--- src/rtl/dot_product_feeder.sv ---
// dot_product_feeder: streams two operand vectors from a dual-read-port memory into a mac unit
// and returns the 65-bit dot product over a valid/ready handshake.
//
// Ports:
//   clk, reset_n              clock (rising edge), asynchronous active-low reset
//   start, base_a, base_b, len command; operands latched when accepted in IDLE
//   busy                      high whenever a command is in progress
//   rd_en, rd_addr_a/b        registered memory read strobe and addresses
//   rd_data_a/b               memory read data, valid one cycle after rd_en
//   mac_clear, mac_next       registered controls to the mac
//   mac_a, mac_b              mac operands, zero unless read data is valid
//   mac_psum                  mac accumulator output
//   result, result_valid      dot product, held while valid
//   result_ready              consumer accepts result
module dot_product_feeder #(
    parameter int ADDR_W = 10,
    parameter int LEN_W  = 11
) (
    input  logic              clk,
    input  logic              reset_n,
    input  logic              start,
    input  logic [ADDR_W-1:0] base_a,
    input  logic [ADDR_W-1:0] base_b,
    input  logic [LEN_W-1:0]  len,
    output logic              busy,
    output logic              rd_en,
    output logic [ADDR_W-1:0] rd_addr_a,
    output logic [ADDR_W-1:0] rd_addr_b,
    input  logic [31:0]       rd_data_a,
    input  logic [31:0]       rd_data_b,
    output logic              mac_clear,
    output logic              mac_next,
    output logic [31:0]       mac_a,
    output logic [31:0]       mac_b,
    input  logic [64:0]       mac_psum,
    output logic [64:0]       result,
    output logic              result_valid,
    input  logic              result_ready
);
    typedef enum logic [1:0] {IDLE, ISSUE, DRAIN, RESULT} state_t;

    state_t            state, state_nxt;
    logic [LEN_W-1:0]  remaining;
    logic [2:0]        vld;
    logic              accept, last_issue, drain_done;

    assign accept     = (state == IDLE) && start;
    assign last_issue = (state == ISSUE) && (remaining == LEN_W'(1));
    // vld[2] covers the final accumulate cycle; once it has emptied, psum has settled
    assign drain_done = (state == DRAIN) && (vld == 3'b000);

    always_ff @(posedge clk or negedge reset_n) begin
        if (!reset_n) state <= IDLE;
        else          state <= state_nxt;
    end

    always_comb begin
        state_nxt = state;
        case (state)
            IDLE:    if (start) state_nxt = (len != '0) ? ISSUE : RESULT;
            ISSUE:   if (last_issue) state_nxt = DRAIN;
            DRAIN:   if (drain_done) state_nxt = RESULT;
            RESULT:  if (result_ready) state_nxt = IDLE;
            default: state_nxt = IDLE;
        endcase
    end

    always_comb begin
        busy         = state != IDLE;
        result_valid = state == RESULT;
        mac_next     = vld[2];
        mac_a        = vld[0] ? rd_data_a : '0;
        mac_b        = vld[0] ? rd_data_b : '0;
    end

    always_ff @(posedge clk or negedge reset_n) begin
        if (!reset_n) begin
            rd_en     <= 1'b0;
            rd_addr_a <= '0;
            rd_addr_b <= '0;
            remaining <= '0;
            mac_clear <= 1'b0;
            vld       <= '0;
            result    <= '0;
        end else begin
            mac_clear <= accept && (len != '0);
            vld       <= {vld[1:0], rd_en};
            if (accept) begin
                rd_en     <= len != '0;
                rd_addr_a <= base_a;
                rd_addr_b <= base_b;
                remaining <= len;
            end else if (state == ISSUE) begin
                remaining <= remaining - LEN_W'(1);
                if (last_issue) begin
                    rd_en <= 1'b0;
                end else begin
                    rd_addr_a <= rd_addr_a + ADDR_W'(1);
                    rd_addr_b <= rd_addr_b + ADDR_W'(1);
                end
            end
            if (accept && (len == '0)) result <= '0;
            else if (drain_done)       result <= mac_psum;
        end
    end
endmodule

--- config.mk ---
export PLATFORM = asap7
export DESIGN_NAME = dot_product_feeder
export DESIGN_NICKNAME = d
export VERILOG_FILES = /design/src/rtl/dot_product_feeder.sv
export SDC_FILE = /design/constraint.sdc
export NUM_CORES = 1
export LEC_CHECK = 0
export BUFFER_PORTS_ARGS = -buffer_cell BUFx2_ASAP7_75t_R
export CORE_ASPECT_RATIO = 0.7
export CORE_MARGIN = 1.2
export CORE_UTILIZATION = 48
export CORNER = BC
export DETAILED_ROUTE_END_ITERATION = 10
export PLACE_DENSITY = 0.87
export SYNTH_ARGS = -nofsm -noshare
export SYNTH_HDL_FRONTEND = slang
export SYNTH_SLANG_ARGS = --single-unit
--- constraint.sdc ---
# times in ps, capacitances in fF
create_clock -name clk -period 210 [get_ports clk]
set_input_delay 0 -clock clk [delete_from_list [all_inputs] [get_ports clk]]
set_output_delay 0 -clock clk [all_outputs]
set_load 5 [all_outputs]
# Yosys cells after proc, flatten, opt, wreduce, memory -nomap -nowiden
# Index checks and enable logic that the tools add are counted.
dict set report word_totals {
  reg_bits 103
  latch_bits 0
  ramBits 0
  mem_bits_ro 0
  inputBits 164
  output_inout_bits 154
  memories 0
}
dict set report classes {
  addsub 3
  mul 0
  div 0
  magnitude_cmp 0
  eq_ne 9
  shifts 0
  mux 21
  n_bitwise 0
  n_reduce_logical 16
}
# operator n
set op_table {}
lappend op_table {{two-way mux 65 bit} 2}
lappend op_table {{two-way mux 32 bit} 2}
lappend op_table {{two-way mux 10 bit} 6}
lappend op_table {{two-way mux 11 bit} 2}
lappend op_table {{adder 10 x 1 -> 10 bit (second input constant)} 2}
lappend op_table {{equality test 11 x 1 -> 1 bit (second input constant)} 1}
lappend op_table {{logical NOT 11 bit} 1}
lappend op_table {{nonzero test 11 bit} 1}
lappend op_table {{subtractor 11 x 1 -> 11 bit (second input constant)} 1}
lappend op_table {{two-way mux 2 bit} 5}
lappend op_table {{!= test 2 bit (second input constant)} 4}
lappend op_table {{one-hot mux 2 bit (4 select lines)} 1}
lappend op_table {{nonzero test 2 bit} 4}
lappend op_table {{logical AND 1 bit} 5}
lappend op_table {{equality test 2 bit (second input constant)} 2}
lappend op_table {{AND reduction 2 bit} 2}
lappend op_table {{AND reduction 4 bit} 1}
lappend op_table {{logical NOT 3 bit} 1}
lappend op_table {{two-way mux 1 bit} 3}
lappend op_table {{equality test 2 x 1 -> 1 bit (second input constant)} 1}
lappend op_table {{logical NOT 2 bit} 1}
lappend op_table {{!= test 2 x 1 -> 1 bit (second input constant)} 1}

# Logic depth before layout (Yosys ltp)
# Gate-level depths: netlist (run 1).
dict set report logic_depth {
  depth_word 5
  depth_mapped 8
  mapped_depth_nobuf 5
}

# Least setup slack after synthesis (run 1)
# Ideal clock, no wire load.
dict set report synth_timing {
  kind {register to register}
  start {reg remaining[7]}
  end {reg rd_addr_a[0]}
  setup_ps 14.8
  arrival_ps 179.1
  slack_ps 16.1
  stages_incl_launch_ff 7
  n_path_buf 1
  cell_sequence {DFFASRHQNx1 AND5x1 AND4x1 AO21x1 BUFx3 OR3x1 OA211x2}
}
dict set report synth_via {
  elab_chain_len 4
}
# item line_no
set synth_rtl {}
lappend synth_rtl {{start: declaration} 43} ;# logic [LEN_W-1:0] remaining;
lappend synth_rtl {{start signal: assignment} 92} ;# remaining <= len;
lappend synth_rtl {{start signal: assignment} 94} ;# remaining <= remaining - LEN_W'(1);
lappend synth_rtl {{equality test 11 x 1 -> 1 bit} 48} ;# assign last_issue = (state == ISSUE) && (remaining == LEN_W'(1));
lappend synth_rtl {{logical AND 1 bit} 48}
lappend synth_rtl {{!= test 2 bit (no source line)} --}
lappend synth_rtl {{AND reduction 2 bit (no source line)} --}
lappend synth_rtl {{end signal: assignment} 90} ;# rd_addr_a <= base_a;
lappend synth_rtl {{end signal: assignment} 98} ;# rd_addr_a <= rd_addr_a + ADDR_W'(1);
lappend synth_rtl {{end: declaration} 27} ;# output logic [ADDR_W-1:0] rd_addr_a,
# Every way passes these cells.
# A chain may end at the register's enable or synchronous reset.

# Final worst setup path (run 1)
dict set report layout_timing {
  start {reg vld[0]}
  end {reg result[20]}
}
dict set report layout_via {
  elab_chain_len 3
}
# item line_no
set layout_rtl {}
lappend layout_rtl {{start: declaration} 44} ;# logic [2:0] vld;
lappend layout_rtl {{start signal: assignment} 87} ;# vld <= {vld[1:0], rd_en};
lappend layout_rtl {{logical NOT 3 bit} 50} ;# assign drain_done = (state == DRAIN) && (vld == 3'b000);
lappend layout_rtl {{logical AND 1 bit} 50}
lappend layout_rtl {{nonzero test 2 bit (no source line)} --}
lappend layout_rtl {{end signal: assignment} 103} ;# else if (drain_done) result <= mac_psum;
lappend layout_rtl {{end: declaration} 36} ;# output logic [64:0] result,
# Every way passes these cells.

==> results of run 1 <==
cell usage in the layout (no fill, tap or decap), types with 12 or more instances in the layout:
| cell type | netlist | layout |
|---|---|---|
| BUFx3 | 8 | 28 |
| OR3x1 | 13 | 13 |
| BUFx2 | 24 | 655 |
| AO22x1 | 13 | 13 |
| OA21x2 | 12 | 12 |
| AND2x2 | 69 | 69 |
| NAND2x1 | 73 | 71 |
| TIEHIx1 | 1 | 103 |
| DFFASRHQNx1 | 103 | 103 |
| INVx1 | 106 | 106 |
| AO21x1 | 32 | 32 |
| OA211x2 | 73 | 73 |
sequential cells by signal, indices dropped and copies added, names as in the netlist:
register   flops
result        65
remaining     11
rd_addr_a     10
rd_addr_b     10
vld            3
state          2
mac_clear      1
rd_en          1
power by group through the flow:
stage	sequential [µW]	clock (µW)	combinational, µW
finish	1580	443	3340
global route	1590	459	3440
CTS	1550	439	3150
detailed placement	1570	0	2970
global placement	1570	0	2940
floorplan	1520	0	2210
critical path, cell delays in order (launching register included):
cell and delay (ps):
DFFASRHQNx1 46, INVx1 12, OR5x2 46, BUFx24 24, NAND2x2 22, OA211x2 23
BUFx2 14
cells by family (layout without fill, tap and decap cells):
logic type             after synthesis  after routing  synth area share
AO/OA/AOI/OAI                      153            153             0.210
flip-flops                         103            103             0.472
buffers and inverters              150            817             0.104
other                                1            103          0.000528
XOR/XNOR                             1              1           0.00194
AND/OR/NAND/NOR                    196            196             0.212
per-layer routing:
metal | track usage | part of all wire | vias to the layer above | routed length (µm)
M7 | 0 | 0 | - | 0
M6 | 0 | 0 | 0 | 0
M5 | 0.0564 | 0.062 | 0 | 202
M4 | 0.0517 | 0.15 | 201 | 498
M3 | 0.279 | 0.51 | 1009 | 1670
M2 | 0.271 | 0.27 | 4996 | 894
M1 | - | - | 3420 | -
synth_stat cells (4+ instances only):
master       number  area [µm²]
OA211x2          73        8.51
AND3x1           11       0.962
BUFx3             8       0.700
NOR2x1            7       0.612
OR5x1             4       0.467
INVx1           106        4.64
OR3x1            13        1.14
OR2x2             5       0.437
DFFASRHQNx1     103        39.0
NAND2x1          73        6.39
AO32x1            5       0.583
AO22x1           13        1.71
OA21x2           12        1.22
AND2x2           69        6.04
BUFx4f            4       0.467
BUFx6f            7        1.02
AO21x1           32        2.80
BUFx2            24        1.75
OR4x1             6       0.612
AOI21x1           4       0.467
worst max path at each step:
stage                      start      endpoint  slack, ps  cells past startpoint
floorplan           remaining[7]  rd_addr_a[0]         16                      6
global placement        state[0]    result[20]          8                      5
detailed placement      state[0]    result[12]          3                      5
CTS                       vld[0]      mac_b[7]        0.9                      4
global route              vld[0]      mac_b[8]         -4                      4
finish                    vld[0]    result[20]        -13                      6
metrics by stage:
step	util	power [µW]
floorplan	-	3740
global placement	0.665	4500
detailed placement	0.665	4540
CTS	0.776	5140
global route	0.835	5490
finish	0.835	5360
cell type report:
| class | instances | area (µm²) |
|---|---|---|
| Fill cell | 612 | 27.9 |
| Multi-Input combinational cell | 350 | 35.2 |
| Inverter | 107 | 4.71 |
| Sequential cell | 103 | 39.0 |
| Tie cell | 103 | 4.51 |
| Timing Repair Buffer | 694 | 52.4 |
| Clock buffer | 9 | 0.919 |
| Tap cell | 80 | 2.33 |
| Clock inverter | 7 | 1.59 |
repair_timing:
action,4_1_cts,5_1_grt
endpoints found under the hold margin,129,76
cloned,0,1
setup buffers,0,9
hold buffers,223,115
setup endpoints to repair,37,98
gates resized for setup,1,9
pin swaps,0,3
==> reports/results.tsv, run 1 <==
metric	value	unit
clk_latency	52	ps
min_to	result[63]	
fmaxAchievable	4480	MHz
postPlaceCellArea	112	µm²
hp-class	in2reg	
regToRegStartpoint	vld[0]	
routed_wl	3.27	mm
ir_drop	18700	µV
fin_crit	223	ps
critPathMaxFanout	41	
cts.clk_slew.worst_paths	30	ps
wl_per_cell	2.25	µm
tns	-25.7	ps
die_w	18.1	µm
dp_slack	3.39	ps
grt_pass1_vias	7957	
power_frac_seq	0.294	
portBuffers	317	
core-area	169	µm²
synthArstFlopShare	1.00	
clk_root_buffer_cell	BUFx4	
r2r-end	result[20]	
ant_nets	0	
rows	40	
critical_path_arrival	263	ps
holdWs	-0.0126	ps
r2r_slack	-13	ps
stdcell_count	1453	
num_vias	9626	
cts_tree	built	
via_per_inst	6.62	
required	250	ps
htreeDepth	3	
crit_path_end_kind	register	
p_clk_frac	0.083	
routabilityCongestion	0.599	
drc	0	
worst_setup_path_start_kind	register	
reg2reg_depth	6	
layout-drive-gt1-share	0.640	
finalSetupViolations	17	
tightest_slew	113	ps
p_int	2940	µW
die_h	13.4	µm
holdCritStartpoint	mac_psum[63]	
num-nets-final	1532	
slew_viol_final	0	
cts.sinks	103	
cts_buffers	9	
relSlewSlack	0.646	
dp_cells	1089	
grt_pass1_wl	4.16	mm
whs_path_depth	5	
grt_overflow	0	
yosysSeqAreaShare	0.472	
period_share	1.06	
grt_setup_unrepaired	true	
design.die.area	242	µm²
drtIter0Drc	275	
yosysWarnings	1	
synth_flop_cell	DFFASRHQNx1	
cts.path.max_buffers	2	
io_pins	318	
dp_hpwl	1.87	mm
fin_ws	-13.1	ps
hold_violations	1	
first_pass_iters	4	
ys_types	32	
final_area	141	µm²
power_density	38100	mW/mm²
grt_max_degree	83	
status	complete, but fails checks	
area_growth	69.9	%
antenna_cells	0	
switching_share	0.452	
skew	5.46	ps
drv_cap	0	
power.leakage	0.0740	µW
synth_seq_cells	103	
grt_usage	0.134	
avgSynthCellArea	0.137	µm²
synth_area	82.8	µm²
comb_power_share	0.623	
violations	negative hold slack, negative setup slack	
syn_inst	604	
start_util	0.491	
critPathKind	reg2reg	
p_sw	2430	µW
No activity file was read; power rests on OpenSTA's default activity.
==> run 2: changes to the inputs <==
--- a/config.mk
+++ b/config.mk
@@ -11,6 +11,7 @@
 export CORE_UTILIZATION = 48
 export CORNER = BC
 export DETAILED_ROUTE_END_ITERATION = 10
+export GPL_TIMING_DRIVEN = 0
 export PLACE_DENSITY = 0.87
 export SYNTH_ARGS = -nofsm -noshare
 export SYNTH_HDL_FRONTEND = slang
==> reports/results.tsv, run 2 (synthesized netlist as in run 1, its figures left out) <==
metric	value	unit
required	247	ps
min_to	result[13]	
drtIter0Drc	281	
grt_pass1_vias	8356	
num_vias	9551	
grt_max_degree	40	
r2r-end	rd_addr_a[3]	
wl_m2	913	µm
clk_root_buffer_cell	BUFx4	
worst_setup_path_start_kind	register	
cts_buffers	9	
cts.sinks	103	
die_w	18.1	µm
slew_viol_final	0	
crit_path_end_kind	register	
tns	0	ps
critPathKind	reg2reg	
num-nets-final	1529	
fill_cells	683	
wl_per_cell	2.21	µm
hp-class	in2reg	
hold_violations	0	
core-area	169	µm²
antenna_cells	0	
postPlaceCellArea	113	µm²
htreeDepth	3	
start_util	0.491	
routed_wl	3.20	mm
first_pass_iters	4	
holdCritStartpoint	mac_psum[13]	
finalSetupViolations	0	
dp_hpwl	2.00	mm
top_register	result	
grt_overflow	0	
ir_drop	18700	µV
layout-drive-gt1-share	0.639	
fin_util	0.832	
dr_wl_m3	1.58	mm
status	complete, no violations	
critPathLaunch	remaining[6]	
power_density	37800	mW/mm²
skew	4.28	ps
r2r_slack	0.05	ps
fin_crit	210	ps
relSlewSlack	0.710	
critPathMaxFanout	10	
reg2reg_depth	6	
die_h	13.4	µm
regToRegStartpoint	remaining[6]	
final_cell_mix	663 x BUFx2, 106 x INVx1, 103 x DFFASRHQNx1, 103 x TIEHIx1	
grt_pass1_wl	4.28	mm
design.die.area	242	µm²
period_share	1.00	
drv_cap	0	
largest_reg_flops	65	
cts_tree	built	
area_growth	69.4	%
power	5310	µW
wl_m4	494	µm
final_area	140	µm²
clk_latency	51	ps
routabilityCongestion	0.610	
top_layer_used	M5	
cts.path.max_buffers	2	
via_per_inst	6.59	
portBuffers	317	
ant_nets	0	
cts.clk_slew.worst_paths	28	ps
whs_path_depth	5	
power.leakage	0.0736	µW
critical_path_arrival	247	ps
fmaxAchievable	4760	MHz
drc	0	
tightest_slew	92.9	ps
grt_usage	0.138	
io_pins	318	
biggestRegsByFlops	result: 65 flops, remaining: 11 flops	
ff_latch_area	39.0	µm²
rows	40	
final_common_cell	BUFx2	
multi_input_area	35.1	µm²
==> run 2: power breakdown <==
group | internal, µW | switching (µW)
Combinational | 1510 | 1790
Sequential | 1240 | 319
Clock | 155 | 290
Total | 2910 | 2400
==> run 2: worst max-delay path by stage <==
stage | end | slack (ps)
2_1_floorplan | rd_addr_a[0] | 16
3_3_place_gp | result[49] | 0.7
3_5_place_dp | result[12] | -0.6
4_1_cts | result[6] | 0.9
5_1_grt | rd_addr_a[3] | -2
6_report | rd_addr_a[3] | 0.05
==> run 2: final cells by class <==
cell class,instances,share of cell area
clock buffer,10,0.00780
clock inverter,6,0.0110
multi-input combinational,350,0.250
timing repair buffer,648,0.341
buffer,43,0.0289
tap,80,0.0166
inverter,107,0.0336
sequential,103,0.278
tie,103,0.0321
==> run 2: metal layers <==
| layer | track usage | vias to the layer above |
|---|---|---|
| M7 | 0 | - |
| M6 | 0 | 0 |
| M5 | 0.0499 | 0 |
| M4 | 0.0485 | 203 |
| M3 | 0.288 | 1043 |
| M2 | 0.287 | 4891 |
| M1 | - | 3414 |
==> run 2: worst max-delay path: stages, from the launching register on <==
cell	delay (ps)
DFFASRHQNx1	53
AND5x1	32
AND4x2	33
AO21x1	19
BUFx3	21
AO21x1	16
AO22x1	17
==> run 2: per-stage QoR <==
stage          std cells  setup WS [ps]  hold WS (ps)
2_1_floorplan        706           16.1         -16.9
3_3_place_gp        1103          0.742          14.7
3_5_place_dp        1105         -0.634          15.1
4_1_cts             1349          0.880         -14.0
5_1_grt             1450          -1.72        -0.458
6_report            1450         0.0511          2.05
==> run 2: repair_timing <==
| item | 4_1_cts | 5_1_grt |
|---|---|---|
| setup endpoints to repair | 49 | 50 |
| gates resized for setup | 1 | 5 |
| hold buffers | 226 | 96 |
| gates cloned | 0 | 0 |
| pin swaps | 0 | 1 |
| endpoints found under the hold margin | 125 | 74 |
| setup buffers | 2 | 5 |
==> run 3: changes to the inputs <==
--- a/config.mk
+++ b/config.mk
@@ -6,13 +6,13 @@
 export NUM_CORES = 1
 export LEC_CHECK = 0
 export BUFFER_PORTS_ARGS = -buffer_cell BUFx2_ASAP7_75t_R
-export CORE_ASPECT_RATIO = 0.7
+export CORE_ASPECT_RATIO = 0.6
 export CORE_MARGIN = 1.2
 export CORE_UTILIZATION = 48
 export CORNER = BC
 export DETAILED_ROUTE_END_ITERATION = 10
 export GPL_TIMING_DRIVEN = 0
-export PLACE_DENSITY = 0.87
+export PLACE_DENSITY = 0.82
 export SYNTH_ARGS = -nofsm -noshare
 export SYNTH_HDL_FRONTEND = slang
 export SYNTH_SLANG_ARGS = --single-unit
==> reports/results.tsv, run 3 (synthesized netlist as in run 1, its figures left out) <==
metric	value	unit
skew	4.08	ps
grt_usage	0.143	
crit_path_end_kind	register	
first_pass_iters	4	
required	246	ps
routed_wl	3.23	mm
wl_per_cell	2.27	µm
routabilityCongestion	0.622	
grt_overflow	0	
r2r_slack	-0.7	ps
start_util	0.490	
wl_m2	926	µm
top_register	result	
power.leakage	0.0727	µW
num-nets-final	1509	
fin_util	0.817	
regToRegStartpoint	state[0]	
ir_drop	9700	µV
cts.sinks	103	
grt_setup_unrepaired	true	
holdCritStartpoint	mac_psum[3]	
drtIter0Drc	186	
slew_viol_final	0	
fmaxAchievable	4750	MHz
worst_setup_path_start_kind	register	
r2r-end	result[58]	
critical_path_arrival	247	ps
antenna_cells	0	
cts.path.max_buffers	2	
final_common_cell	BUFx2	
portBuffers	317	
period_share	1.00	
design.die.area	243	µm²
core-area	169	µm²
drv_cap	0	
clk_latency	50	ps
die_h	12.6	µm
hold_violations	0	
violations	negative setup slack	
rows	37	
whs_path_depth	5	
finalSetupViolations	1	
grt_max_degree	40	
num_vias	9375	
dr_wl_m3	1.58	mm
grt_pass1_wl	4.43	mm
dp_hpwl	2.17	mm
min_to	result[3]	
fin_crit	211	ps
cts.clk_slew.worst_paths	24	ps
critPathMaxFanout	10	
power_density	38300	mW/mm²
cts_tree	built	
cts_buffers	9	
relSlewSlack	0.614	
grt_pass1_vias	8421	
largest_reg_flops	65	
critPathKind	reg2reg	
fin_ws	-0.726	ps
biggestRegsByFlops	result: 65 flops, remaining: 11 flops	
status	complete, but fails checks	
wl_m4	482	µm
reg2reg_depth	7	
area_growth	66.6	%
die_w	19.4	µm
via_per_inst	6.58	
final_cell_mix	645 x BUFx2, 106 x INVx1, 103 x DFFASRHQNx1, 103 x TIEHIx1	
io_pins	318	
layout-drive-gt1-share	0.633	
clk_root_buffer_cell	BUFx4	
holdWs	2.24	ps
drc	0	
ant_nets	0	
tightest_slew	123	ps
hp-class	in2reg	
htreeDepth	3	
-- run 3: worst max-delay path, stage by stage (launching register included) --
cell and delay, ps:
DFFASRHQNx1 45, BUFx6f 18, INVx3 11, OR5x1 39, BUFx6f 22, BUFx4f 22, NAND2x1 13, OA211x2 21
-- run 3: timing repair --
action                                  CTS  global route
setup buffers                             2             3
resized for setup                         1             7
endpoints found under the setup margin   42            55
hold endpoints to repair                132            74
pin swaps                                 0             1
hold buffers                            226            78
-- run 3: how the worst max path moves through the flow --
stage               depth (start not counted)         start           end
finish                                      7      state[0]    result[58]
global route                                7      state[0]    result[58]
CTS                                         7      state[0]    result[51]
detailed placement                          6      state[1]    result[10]
global placement                            6      state[1]     result[5]
floorplan                                   6  remaining[7]  rd_addr_a[0]
-- run 3: through the flow --
step                cells  setup WS [ps]  cell area, µm²  setup TNS (ps)  total power (µW)
finish               1424         -0.726             138          -0.726              5290
global route         1424          -1.69             138           -6.78              5410
CTS                  1343           1.17             132               0              5140
detailed placement   1099         -0.278             113          -0.774              4550
global placement     1097          0.586             113               0              4530
floorplan             706           16.1            87.2               0              3740
-- run 3: routing by layer --
layer	GRT usage	vias up	share of wire
M1	-	3374	-
M2	0.286	4786	0.29
M3	0.300	962	0.49
M4	0.0582	251	0.15
M5	0.0574	2	0.073
M6	0.000518	0	0.00031
M7	0	-	0
-- run 3: report_power, final --
part / internal, µW / leakage, µW / total [µW] / switching [µW]
logic: 1510 / 0.0595 / 3300 / 1790
clock network: 160 / 0.00133 / 425 / 265
registers: 1240 / 0.0118 / 1560 / 315
-- run 3: cell type report --
type                       count  area, µm²
clock inverter                 5      0.685
tap                           74       2.16
fill                         749       30.9
tie                          103       4.51
buffer                        43       4.16
sequential                   103       39.0
inverter                     107       4.71
multi-input combinational    350       35.1
timing repair buffer         628       46.3
clock buffer                  11       1.22
